<file path="src/rtl/blank_wait_requester_pkg.sv">
// Shared state encoding, defaults and output bundle for the blank-count wait initiator.
// The optional watchdog is selected by BLANK_WAIT_WATCHDOG_EN at the blank_wait_requester level.
package blank_wait_requester_pkg;

  typedef enum logic [2:0] {
    ST_IDLE = 3'd0,
    ST_ARM  = 3'd1,
    ST_WAIT = 3'd2,
    ST_DONE = 3'd3,
    ST_ERR  = 3'd4
  } state_e;

  localparam int DEF_WD_CYCLES = 8_000_000;
  localparam int DEF_WD_W      = 23;
  localparam int INIT_W        = 4;
  localparam int RETRY_W       = 3;

  // Every FSM-visible output is registered from this bundle.
  typedef struct packed {
    logic busy;
    logic ack;
    logic err;
    logic init;
  } out_t;

  function automatic logic is_busy(input state_e s);
    return s != ST_IDLE;
  endfunction

endpackage

</file>
<file path="src/rtl/blank_wait_requester_watchdog.sv">
// bwr_watchdog: clear/enable cycle counter, tc pulses on the LIMIT-th consecutive enabled cycle.
// Compiled only with BLANK_WAIT_WATCHDOG_EN; no backpressure, tc is decoded from the held count.
`ifdef BLANK_WAIT_WATCHDOG_EN
module bwr_watchdog
  import blank_wait_requester_pkg::*;
#(
  parameter int LIMIT = DEF_WD_CYCLES,
  parameter int W     = DEF_WD_W
) (
  input  logic clk,
  input  logic rst,
  input  logic clr,
  input  logic en,
  output logic tc
);

  localparam logic [W-1:0] LAST = W'(LIMIT - 1);

  logic [W-1:0] cnt_q;
  logic [W-1:0] cnt_d;

  always_comb begin
    cnt_d = cnt_q;
    if (clr) begin
      cnt_d = '0;
    end else if (en) begin
      cnt_d = cnt_q + W'(1);
    end
  end

  always_ff @(posedge clk or negedge rst) begin
    if (!rst) begin
      cnt_q <= '0;
    end else begin
      cnt_q <= cnt_d;
    end
  end

  assign tc = en & (cnt_q == LAST);

endmodule
`endif

</file>
<file path="src/rtl/blank_wait_requester.sv">
// Blank-count wait initiator: pulses init, waits for a CB rise, returns a one-cycle ack (req->init 1 cycle, cb rise->ack 2).
// req is only sampled in IDLE; BLANK_WAIT_WATCHDOG_EN adds the WAIT timeout, re-arm retries and sticky err.
module blank_wait_requester
  import blank_wait_requester_pkg::*;
#(
  parameter int INIT_LEN  = 1,
  parameter int WD_CYCLES = DEF_WD_CYCLES,
  parameter int WD_W      = DEF_WD_W,
  parameter int RETRIES   = 2,
  parameter int CNT_W     = 8
) (
  input  logic             clk,
  input  logic             rst,
  input  logic             req,
  output logic             busy,
  output logic             ack,
  output logic             err,
  input  logic             clr_err,
  output logic             init,
  input  logic             cb,
  output logic [CNT_W-1:0] done_cnt
);

  localparam logic [INIT_W-1:0] INIT_LAST = INIT_W'(INIT_LEN - 1);

  state_e             state_q;
  state_e             state_d;
  logic               cb_q;
  logic               cb_rise;
  logic [INIT_W-1:0]  init_cnt_q;
  logic [INIT_W-1:0]  init_cnt_d;
  logic [CNT_W-1:0]   done_cnt_q;
  logic [CNT_W-1:0]   done_cnt_d;
  out_t               out_q;
  out_t               out_d;

  // A level already high when ARM starts has no edge, so it cannot complete the new wait.
  assign cb_rise = cb & ~cb_q;

`ifdef BLANK_WAIT_WATCHDOG_EN
  localparam logic [RETRY_W-1:0] RETRY_MAX = RETRY_W'(RETRIES);

  logic               wd_tc;
  logic [RETRY_W-1:0] retry_q;
  logic [RETRY_W-1:0] retry_d;

  bwr_watchdog #(
    .LIMIT (WD_CYCLES),
    .W     (WD_W)
  ) u_watchdog (
    .clk (clk),
    .rst (rst),
    .clr (state_q != ST_WAIT),
    .en  (state_q == ST_WAIT),
    .tc  (wd_tc)
  );

  always_comb begin
    retry_d = retry_q;
    if (state_q == ST_IDLE) begin
      retry_d = '0;
    end else if ((state_q == ST_WAIT) && (state_d == ST_ARM)) begin
      retry_d = retry_q + RETRY_W'(1);
    end
  end

  always_ff @(posedge clk or negedge rst) begin
    if (!rst) begin
      retry_q <= '0;
    end else begin
      retry_q <= retry_d;
    end
  end
`else
  logic unused_cfg;
  assign unused_cfg = clr_err ^ (WD_CYCLES > 0) ^ (WD_W > 0) ^ (RETRIES > 0)
                    ^ (DEF_WD_W > 0) ^ (RETRY_W > 0);
`endif

  always_ff @(posedge clk or negedge rst) begin
    if (!rst) begin
      state_q <= ST_IDLE;
    end else begin
      state_q <= state_d;
    end
  end

  always_comb begin
    state_d = state_q;
    case (state_q)
      ST_IDLE: begin
        if (req) begin
          state_d = ST_ARM;
        end
      end
      ST_ARM: begin
        if (init_cnt_q == INIT_LAST) begin
          state_d = ST_WAIT;
        end
      end
      ST_WAIT: begin
        // A rise on the final watchdog cycle still counts as success.
        if (cb_rise) begin
          state_d = ST_DONE;
        end
`ifdef BLANK_WAIT_WATCHDOG_EN
        else if (wd_tc) begin
          state_d = (retry_q < RETRY_MAX) ? ST_ARM : ST_ERR;
        end
`endif
      end
      ST_DONE: begin
        state_d = ST_IDLE;
      end
      ST_ERR: begin
`ifdef BLANK_WAIT_WATCHDOG_EN
        if (clr_err) begin
          state_d = ST_IDLE;
        end
`else
        state_d = ST_IDLE;
`endif
      end
      default: begin
        state_d = ST_IDLE;
      end
    endcase
  end

  always_comb begin
    out_d      = '0;
    out_d.busy = is_busy(state_d);
    out_d.init = (state_d == ST_ARM);
    // ack trails DONE by one register so it lines up with the done_cnt update.
    out_d.ack  = (state_q == ST_DONE);
`ifdef BLANK_WAIT_WATCHDOG_EN
    out_d.err  = (state_d == ST_ERR);
`endif

    init_cnt_d = (state_q == ST_ARM) ? (init_cnt_q + INIT_W'(1)) : '0;

    done_cnt_d = done_cnt_q;
    if (state_q == ST_DONE) begin
      done_cnt_d = done_cnt_q + CNT_W'(1);
    end
  end

  always_ff @(posedge clk or negedge rst) begin
    if (!rst) begin
      cb_q       <= 1'b0;
      init_cnt_q <= '0;
      done_cnt_q <= '0;
      out_q      <= '0;
    end else begin
      cb_q       <= cb;
      init_cnt_q <= init_cnt_d;
      done_cnt_q <= done_cnt_d;
      out_q      <= out_d;
    end
  end

  assign busy     = out_q.busy;
  assign ack      = out_q.ack;
  assign err      = out_q.err;
  assign init     = out_q.init;
  assign done_cnt = done_cnt_q;

endmodule

</file>
<file path="config.mk">
export PLATFORM = asap7
export DESIGN_NAME = blank_wait_requester
export DESIGN_NICKNAME = d
export VERILOG_FILES = /design/src/rtl/blank_wait_requester_pkg.sv /design/src/rtl/blank_wait_requester_watchdog.sv /design/src/rtl/blank_wait_requester.sv
export SDC_FILE = /design/constraint.sdc
export NUM_CORES = 1
export LEC_CHECK = 0
export BUFFER_PORTS_ARGS = -buffer_cell BUFx4_ASAP7_75t_R
export CAP_MARGIN = 15
export CORE_MARGIN = 0.5
export CORE_UTILIZATION = 41
export CORNER = TC
export DETAILED_ROUTE_END_ITERATION = 12
export PLACE_DENSITY = 0.63
export SETUP_SLACK_MARGIN = 40.0
export SYNTH_ARGS = -nofsm -noshare
export SYNTH_HDL_FRONTEND = slang
export SYNTH_SLANG_ARGS = --single-unit
</file>
<file path="constraint.sdc">
# times in ps, capacitances in fF
create_clock -name clk -period 340 [get_ports clk]
set_clock_uncertainty 20 [all_clocks]
set_input_delay 17 -clock clk [delete_from_list [all_inputs] [get_ports clk]]
set_output_delay 17 -clock clk [all_outputs]
set_load 10 [all_outputs]
</file>
==> results of run 1 <==
cells in the final DEF, fill, tap and decap left out, types with 4 or more instances in the layout:
cell type / n
AND3x1_ASAP7_75t_R: 4
INVx1_ASAP7_75t_R: 13
DFFASRHQNx1_ASAP7_75t_R: 18
XNOR2x2_ASAP7_75t_R: 5
AND2x2_ASAP7_75t_R: 4
BUFx4_ASAP7_75t_R: 14
BUFx2_ASAP7_75t_R: 10
OR3x1_ASAP7_75t_R: 4
TIEHIx1_ASAP7_75t_R: 18
cell type report:
type | instances | area (sq um) | share of cell area
clock buffer | 4 | 0.394 | 0.0250
inverter | 13 | 0.569 | 0.0362
multi-input combinational | 35 | 3.97 | 0.252
sequential | 18 | 6.82 | 0.434
tap | 38 | 1.11 | 0.0705
tie | 19 | 0.831 | 0.0529
timing repair buffer | 22 | 2.03 | 0.129
power by group:
group / total (W) / internal, W / leakage, nW / switching, W
Combinational: 0.000139 / 0.0000577 / 7.27 / 0.0000808
Sequential: 0.0000965 / 0.0000776 / 2.87 / 0.0000189
Clock: 0.0000386 / 0.0000189 / 0.443 / 0.0000196
Total: 0.000274 / 0.000154 / 10.6 / 0.000119
worst max-delay path by stage:
| stage | slack, ps | end | cells past startpoint |
|---|---|---|---|
| after floorplan | 84 | done_cnt[7] | 3 |
| after global placement | 79 | done_cnt[7] | 3 |
| after detailed placement | 77 | done_cnt[7] | 3 |
| after CTS | 76 | done_cnt[7] | 3 |
| after global routing | 70 | done_cnt[7] | 3 |
| final | 77 | done_cnt[7] | 3 |
worst min-delay path, delay by kind of cell:
kind / cells / cell delay (ps)
buffers and inverters: 4 / 93
logic make-up (layout without fill, tap and decap cells):
group | count (synthesis) | count (layout) | share of synthesized area
AND/OR/NAND/NOR | 20 | 20 | 0.161
buffers and inverters | 15 | 39 | 0.0675
flip-flops | 18 | 18 | 0.585
other | 2 | 19 | 0.00750
AO/OA/AOI/OAI | 6 | 6 | 0.0525
XOR/XNOR | 9 | 9 | 0.126
stage by stage:
stage               hold WS, ps  std cells
global route               3.91        149
global placement           5.91        138
detailed placement         5.90        138
CTS                        5.22        149
finish                     6.47        149
floorplan                 -24.2         87
state kept, by name, summed over array words and instances, names as in the netlist:
name        flops
state_q         2
init            1
done_cnt        8
init_cnt_q      4
busy            1
ack             1
cb_q            1
timing repair:
item | in CTS | in global routing
hold endpoints to repair | 22 | 0
setup buffers | 0 | 0
hold buffers | 7 | 0
setup endpoints to repair | 0 | 0
per-layer routing:
layer	vias up	wire (um)	share of wire	GRT usage
M6	0	0	0	0
M7	-	0	0	0
M3	36	79	0.50	0.106
M1	277	-	-	-
M2	380	55	0.35	0.112
M4	14	14	0.088	0.0227
M5	0	10	0.063	0.0383
==> flow_summary.toml, run 1 <==
[synthesis]
synth.most_common_cell = "DFFASRHQNx1_ASAP7_75t_R"
post_synth_num_cell_types = 21
synth_area_leader_cell = "DFFASRHQNx1_ASAP7_75t_R"
netlist_area_sq_um = 11.7
yosys_register_bits = 18
ys_dominant_reg_cell = "DFFASRHQNx1_ASAP7_75t_R"
synthesis.yosys.warnings = 1
ys_top_cells_by_count = "DFFASRHQNx1_ASAP7_75t_R, INVx1_ASAP7_75t_R, XNOR2x2_ASAP7_75t_R"
post_synth_inst_count = 70
synth_top_area_frac = 0.585
netlist_top_cells_area = "DFFASRHQNx1_ASAP7_75t_R, XNOR2x2_ASAP7_75t_R, INVx1_ASAP7_75t_R"
ys_seq_area_frac = 0.585
postSynth.asyncResetShare = 1.00
synth.avg_cell_area_sq_um = 0.167

[clocking]
ctsHtreeMaxLevel = 1
cts_resized = 0
cts-root-to-sink-buffers = 2
clock_latency_ps = 45
tritoncts.num_buffers = 3
cts_root_cell = "BUFx2_ASAP7_75t_R"
tritoncts = "built"
clkSlewWorstSetupHoldPaths_ps = 32
cts_num_sinks = 18

[power]
finalPower_w = 0.000274
static-leakage-power_nw = 10.6
power_density_nw_per_um2 = 17400
vdd_drop_max_mv = 6.20

[critical_path]
end_kind = "flop"
worst_ep_required_time_ps = 349
arrival_ps = 272
criticalPathCategory = "reg2reg"
reg2reg_to = "done_cnt[7]"
cpMaxStageDelayCell = "DFFASRHQNx1_ASAP7_75t_R"
setup_slack_reg_to_reg_ps = 77
crit_path_start_kind = "flop"
worst_r2r_path_depth = 3
crit_fanout = 7
critical_path.top_delay_family = "simple AND/OR/NAND/NOR gates"
setup.worst_path.start = "state_q[0]"
crit_buf_inv = 0
worst_path_largest_cell_delay_ps = 85
crit_chain = "OR5x2 -> OR5x1 -> XNOR2x1"
regToRegStartpoint = "state_q[0]"

[final_layout]
nFillCells = 134
proportion_of_layout_cells_with_a_drive_suffix_above_1 = 0.369
inserted_diodes = 0
area.growth.synth_to_final_pct = 34.7
final_nets = 117
finalInstanceArea_sq_um = 15.7
finalCoreUtilization = 0.579

[sta]
hold_violations = 0
clock_period_minus_final_worst_setup_slack_ps = 263
max_slew_headroom = 0.759
final.setup.worst_slack_ps = 77.3
grt_setup_unrepaired = "false"
period_utilisation_layout = 0.773
tightest_slew_ps = 77.2
setup-violations-final = 0
final.setup.tns_ps = 0
achievable-frequency_ghz = 3.81
maxSlewViolCount = 0

[global_routing]
pin_count_of_the_biggest_net_entering_global_routing = 19
grt_pass1_wl_um = 285
groute.usage.overall = 0.0561
via_count_of_the_first_global_routing_pass = 700
grt_remaining_overflow = 0

[floorplanning]
floorplan.initialDensity = 0.430
chipWidth_um = 6.33
num_io_pins = 17
dieHeight_um = 6.33
floorplan.rows = 19
die_area_sq_um = 40.1
core-area_sq_um = 27.1

[drt]
detailedRoute.firstPassIterationCount = 2
finalWirelength_um = 159
routedWlPerCell_um = 1.07
viasPerCell = 4.74
drt_first_iter_violations = 7
final_antenna_net_count = 0
vias = 707
remaining_drc_errors = 0

[min_path]
worst_hold_path_type = "in2async"

[placement]
preCtsSetupSlack_ps = 77.3
io_buffers = 14
dp_hpwl_um = 118
place_congestion = 0.482
placed_area_sq_um = 14.8

[run]
drv.max_cap_violation_count = 0

[status]
status = "finished clean"
No activity file was read; power rests on OpenSTA's default activity.
==> run 2, diff against run 1 <==
clock period = 250 ps   (was 340 ps; I/O delays follow)
==> run 2 against run 1 <==
Against the previous run:
- count of clock-buffer cells in the layout stayed put
- largest cell class unchanged
- fmax is 14% higher
- die area stayed put
- total power is 51% higher
- non-clock buffer count is 12 higher
- via count is 6.5% higher
- cell count is 8.1% higher
- largest power group unchanged
==> flow_summary.toml, run 2 (synthesized netlist as in run 1, its figures left out) <==
[final_layout]
proportion_of_layout_cells_with_a_drive_suffix_above_1 = 0.455
largest_reg_flops = 8
finalCoreUtilization = 0.624
nFillCells = 158
finalInstanceArea_sq_um = 16.9
final_nets = 129
inserted_diodes = 0
area.growth.synth_to_final_pct = 45.3
mostFrequentLayoutCells = "DFFASRHQNx1_ASAP7_75t_R, TIEHIx1_ASAP7_75t_R, BUFx3_ASAP7_75t_R, BUFx4_ASAP7_75t_R"

[power]
netSwitchingFraction = 0.417
sequentialPowerShare = 0.291
power_density_nw_per_um2 = 24400
power_internal_w = 0.000241
power.share.combinational = 0.583
switching_power_of_the_nets_w = 0.000172
vdd_drop_max_mv = 9.80
clock_power_share = 0.126
static-leakage-power_nw = 12.6

[sta]
setup-violations-final = 0
clock_period_minus_final_worst_setup_slack_ps = 231
max_slew_headroom = 0.759
period_utilisation_layout = 0.924
tightest_slew_ps = 77.0
maxSlewViolCount = 0
grt_setup_unrepaired = "true"
hold_violations = 0
achievable-frequency_ghz = 4.33

[floorplanning]
floorplan.rows = 19
chipWidth_um = 6.33
floorplan.initialDensity = 0.430
num_io_pins = 17
core-area_sq_um = 27.1
dieHeight_um = 6.33
die_area_sq_um = 40.1

[global_routing]
grt_remaining_overflow = 0
grt_pass1_wl_um = 288
via_count_of_the_first_global_routing_pass = 695
pin_count_of_the_biggest_net_entering_global_routing = 19
groute.usage.overall = 0.0561

[drt]
final_antenna_net_count = 0
viasPerCell = 4.68
m3_wirelength_um = 82
wl_m4_um = 10
drt_first_iter_violations = 4
vias = 753
remaining_drc_errors = 0
highest_layer = "M5"
finalWirelength_um = 165
routedWlPerCell_um = 1.02
detailedRoute.firstPassIterationCount = 2
detailed_routing_wirelength_on_m2_um = 64

[clocking]
cts-root-to-sink-buffers = 2
cts_root_cell = "BUFx2_ASAP7_75t_R"
ctsHtreeMaxLevel = 1
tritoncts.num_buffers = 3
clock_latency_ps = 45
clkSlewWorstSetupHoldPaths_ps = 32
cts_num_sinks = 18
tritoncts = "built"

[critical_path]
worst_ep_required_time_ps = 264
crit_path_start_kind = "flop"
end_kind = "flop"
crit_fanout = 5
arrival_ps = 244
criticalPathCategory = "reg2reg"

[placement]
placed_area_sq_um = 15.2
place_congestion = 0.478
io_buffers = 14
dp_hpwl_um = 121

[run]
drv.max_cap_violation_count = 0

[min_path]
worst_hold_path_type = "in2async"

[status]
status = "finished clean"
## run 2: worst paths after layout
path / from / endpoint / depth (start not counted) / slack, ps
worst min register to register: done_cnt[7] / done_cnt[7] / 2 / 45
worst min-delay path: rst / done_cnt[5] / 4 / 1
min in group clk: cb / cb_q / 4 / 4
worst max register to register: done_cnt[0] / done_cnt[5] / 3 / 19
max in group asynchronous: rst / cb_q / 4 / 183
worst max-delay path: done_cnt[0] / done_cnt[5] / 3 / 19
## run 2: area by class of cell
cell class	count	area [sq um]	area share
sequential	18	6.82	0.403
multi-input combinational	35	3.97	0.234
timing repair buffer	34	3.21	0.189
tap	38	1.11	0.0654
tie	19	0.831	0.0491
inverter	13	0.612	0.0361
clock buffer	4	0.394	0.0232
## run 2: worst max-delay path, stage by stage, from the launching register on
cell                     delay [ps]
DFFASRHQNx1_ASAP7_75t_R          66
OR5x2_ASAP7_75t_R                66
OR3x1_ASAP7_75t_R                36
XNOR2x2_ASAP7_75t_R              30
## run 2: routing by layer
layer / vias up / track usage
M6: 0 / 0
M2: 409 / 0.133
M5: 0 / 0.0319
M4: 13 / 0.0186
M7: - / 0
M3: 30 / 0.0976
M1: 301 / -
## run 2: repair_timing
action | CTS | global route
gates resized for setup | 5 | 4
cloned | 0 | 0
pin swaps | 3 | 3
endpoints found under the hold margin | 22 | 0
setup buffers | 4 | 4
endpoints found under the setup margin | 10 | 11
hold buffers | 7 | 0
## run 2: power by group through the flow
| stage | Sequential (W) | Combinational, W | Clock, W |
|---|---|---|---|
| after detailed placement | 0.000127 | 0.000209 | 0 |
| after floorplan | 0.000131 | 0.000152 | 0 |
| final | 0.000120 | 0.000241 | 0.0000521 |
| after global placement | 0.000127 | 0.000208 | 0 |
| after global routing | 0.000122 | 0.000250 | 0.0000557 |
| after CTS | 0.000121 | 0.000225 | 0.0000528 |
## run 2: per-stage QoR
step / instances / total power [W] / TNS [ps] / worst slack, ps / hold slack, ps
floorplan: 87 / 0.000283 / -6.45 / -6.24 / -28.7
global placement: 142 / 0.000334 / 0 / 13.5 / 1.27
detailed placement: 142 / 0.000336 / 0 / 11.6 / 1.04
CTS: 157 / 0.000399 / 0 / 14.2 / 1.32
global route: 161 / 0.000427 / 0 / 14.6 / 1.16
finish: 161 / 0.000413 / 0 / 19.1 / 1.07
==> run 3, diff against run 2 <==
ABC_AREA = 1   (was default)
CORE_MARGIN = 1   (was 0.5)
==> run 3 against run 2 <==
Against the previous run:
- sequential power is essentially flat
- synthesized cell count grew 21%
- combinational power shrank 7%
- critical path type unchanged
- first-iteration DRC count shrank 50%
- worst hold slack gained 1.1 ps
- highest routed layer unchanged
- clock power is essentially flat
- cell count grew 8.7%
- fmax grew 7.1%
==> flow_summary.toml, run 3 <==
[final_layout]
mostFrequentLayoutCells = "DFFASRHQNx1_ASAP7_75t_R, TIEHIx1_ASAP7_75t_R, INVx1_ASAP7_75t_R, BUFx4_ASAP7_75t_R"
proportion_of_layout_cells_with_a_drive_suffix_above_1 = 0.415
largest_reg_flops = 8
finalCoreUtilization = 0.602
nFillCells = 172
area.growth.synth_to_final_pct = 40.0
inserted_diodes = 0
final_nets = 141

[critical_path]
regToRegStartpoint = "state_q[1]"
cp_num_cells = 4
critical_path.top_delay_family = "flip-flops"
worst_path_largest_cell_delay_ps = 79
crit_buf_inv = 0
setup_slack_reg_to_reg_ps = 34
crit_chain = "NOR2x2 -> NAND2x2 -> NOR2x2 -> XOR2x2"
criticalPathCategory = "reg2reg"
worst_ep_required_time_ps = 259
worst_r2r_path_depth = 4
critical_path.most_common_cell = "NOR2x2_ASAP7_75t_R"
cpMaxStageDelayCell = "DFFASRHQNx1_ASAP7_75t_R"
reg2reg_to = "done_cnt[5]"
arrival_ps = 224
crit_fanout = 3
end_kind = "flop"
crit_path_start_kind = "flop"

[placement]
preCtsSetupSlack_ps = 21.3
io_buffers = 14
place_congestion = 0.473
dp_hpwl_um = 143

[drt]
m3_wirelength_um = 103
final_antenna_net_count = 0
routedWlPerCell_um = 1.07
drt_first_iter_violations = 2
remaining_drc_errors = 0
viasPerCell = 4.65
wl_m4_um = 9
finalWirelength_um = 188
detailed_routing_wirelength_on_m2_um = 69
detailedRoute.firstPassIterationCount = 2
vias = 814

[clocking]
clkSlewWorstSetupHoldPaths_ps = 32
cts-root-to-sink-buffers = 2
clock_latency_ps = 45
ctsHtreeMaxLevel = 1
cts_root_cell = "BUFx2_ASAP7_75t_R"
tritoncts = "built"
tritoncts.num_buffers = 3
cts_num_sinks = 18

[min_path]
worst_hold_path_type = "in2async"

[run]
drv.max_cap_violation_count = 0

[global_routing]
grt_pass1_wl_um = 331
via_count_of_the_first_global_routing_pass = 836
groute.usage.overall = 0.0442
grt_remaining_overflow = 0
pin_count_of_the_biggest_net_entering_global_routing = 19

[sta]
final.setup.worst_slack_ps = 34.4
achievable-frequency_ghz = 4.64
period_utilisation_layout = 0.862
tightest_slew_ps = 81.5
max_slew_headroom = 0.745
maxSlewViolCount = 0
hold_violations = 0
clock_period_minus_final_worst_setup_slack_ps = 216
hold_ws_ps = 2.16
setup-violations-final = 0
final.setup.tns_ps = 0
grt_setup_unrepaired = "true"

[floorplanning]
chipWidth_um = 7.58
floorplan.initialDensity = 0.430
floorplan.rows = 20
core-area_sq_um = 29.7
num_io_pins = 17
dieHeight_um = 7.58
die_area_sq_um = 57.5

[synthesis]
synth_area_leader_cell = "DFFASRHQNx1_ASAP7_75t_R"
yosys_register_bits = 18
post_synth_inst_count = 85
netlist_top_cells_area = "DFFASRHQNx1_ASAP7_75t_R, NOR2x1_ASAP7_75t_R, XOR2x2_ASAP7_75t_R"
post_synth_num_cell_types = 20
netlist_area_sq_um = 12.8
ys_dominant_reg_cell = "DFFASRHQNx1_ASAP7_75t_R"
yosys.area_share.xor_xnor = 0.0627
synth_adder_area_share = 0
ys_top_cells_by_count = "DFFASRHQNx1_ASAP7_75t_R, INVx1_ASAP7_75t_R, NOR2x1_ASAP7_75t_R, NAND2x1_ASAP7_75t_R, XOR2x2_ASAP7_75t_R"
ys_seq_area_frac = 0.534
fraction_of_the_mapped_netlist_area_in_simple_logic_gates = 0.227
synthesis.yosys.warnings = 1
synth_compound_gate_area_share = 0.0912
synth.avg_cell_area_sq_um = 0.150
synth_top_area_frac = 0.534
largest_family_of_logic_cells_by_synthesized_area = "simple AND/OR/NAND/NOR gates"
postSynth.asyncResetShare = 1.00

[power]
static-leakage-power_nw = 12.5
finalPower_w = 0.000398
power_density_nw_per_um2 = 22200
vdd_drop_max_mv = 16.2

[status]
status = "finished clean"
run 3: cell types whose count changed after synthesis, sizes merged, moves of 2 or more:
cell,previous run,this run
INV,13,19
NOR2,2,14
AND4,2,0
AND2,4,1
OR3,4,0
AOI21,0,4
NAND3,0,2
OR5,2,0
OA21,2,4
XOR2,2,5
XNOR2,7,0
NAND2,1,6
run 3: metal layers:
metal,track usage,part of all wire,vias to the layer above
M7,0,0,-
M6,0,0,0
M5,0.0160,0.032,0
M4,0.0143,0.048,11
M3,0.104,0.55,30
M2,0.0795,0.37,443
M1,-,-,330
run 3: layout make-up:
| class | count | area [sq um] | area share |
|---|---|---|---|
| Sequential cell | 18 | 6.82 | 0.381 |
| Multi-Input combinational cell | 44 | 4.94 | 0.276 |
| Timing Repair Buffer | 31 | 2.84 | 0.159 |
| Tap cell | 40 | 1.17 | 0.0651 |
| Inverter | 19 | 0.904 | 0.0505 |
| Tie cell | 19 | 0.831 | 0.0464 |
| Clock buffer | 4 | 0.394 | 0.0220 |
run 3: worst max path at each step:
stage | startpoint | endpoint | slack (ps)
final | state_q[1] | done_cnt[5] | 34
after global routing | state_q[1] | done_cnt[5] | 27
after CTS | state_q[1] | done_cnt[5] | 31
after detailed placement | state_q[0] | done_cnt[5] | 21
after global placement | state_q[0] | done_cnt[5] | 22
after floorplan | state_q[1] | done_cnt[5] | 24
run 3: worst reg2reg max path, stage by stage, from the launching register on:
cell	delay, ps
DFFASRHQNx1_ASAP7_75t_R	79
NOR2x2_ASAP7_75t_R	25
NAND2x2_ASAP7_75t_R	22
NOR2x2_ASAP7_75t_R	18
XOR2x2_ASAP7_75t_R	35
run 3: stage by stage:
step	cell area, sq um	std cells
after global placement	16.1	155
after floorplan	13.6	102
after global routing	17.9	175
final	17.9	175
after CTS	17.8	174
after detailed placement	16.1	155
run 3: repair_timing:
item                                   in CTS  in global routing
setup buffers                               8                  1
pin swaps                                   3                  3
hold buffers                                7                  0
setup endpoints to repair                  10                 10
gates resized for setup                     3                  2
endpoints found under the hold margin      22                  0
run 3: cells by family (layout without fill, tap and decap cells):
kind of cell / after synthesis / in the layout
XOR/XNOR: 5 / 5
buffers and inverters: 21 / 54
AO/OA/AOI/OAI: 11 / 11
flip-flops: 18 / 18
other: 2 / 19
AND/OR/NAND/NOR: 28 / 28
run 3: where the power goes:
part           internal, W  switching, W
clock network    0.0000258     0.0000261
registers         0.000104     0.0000190
logic            0.0000854      0.000138
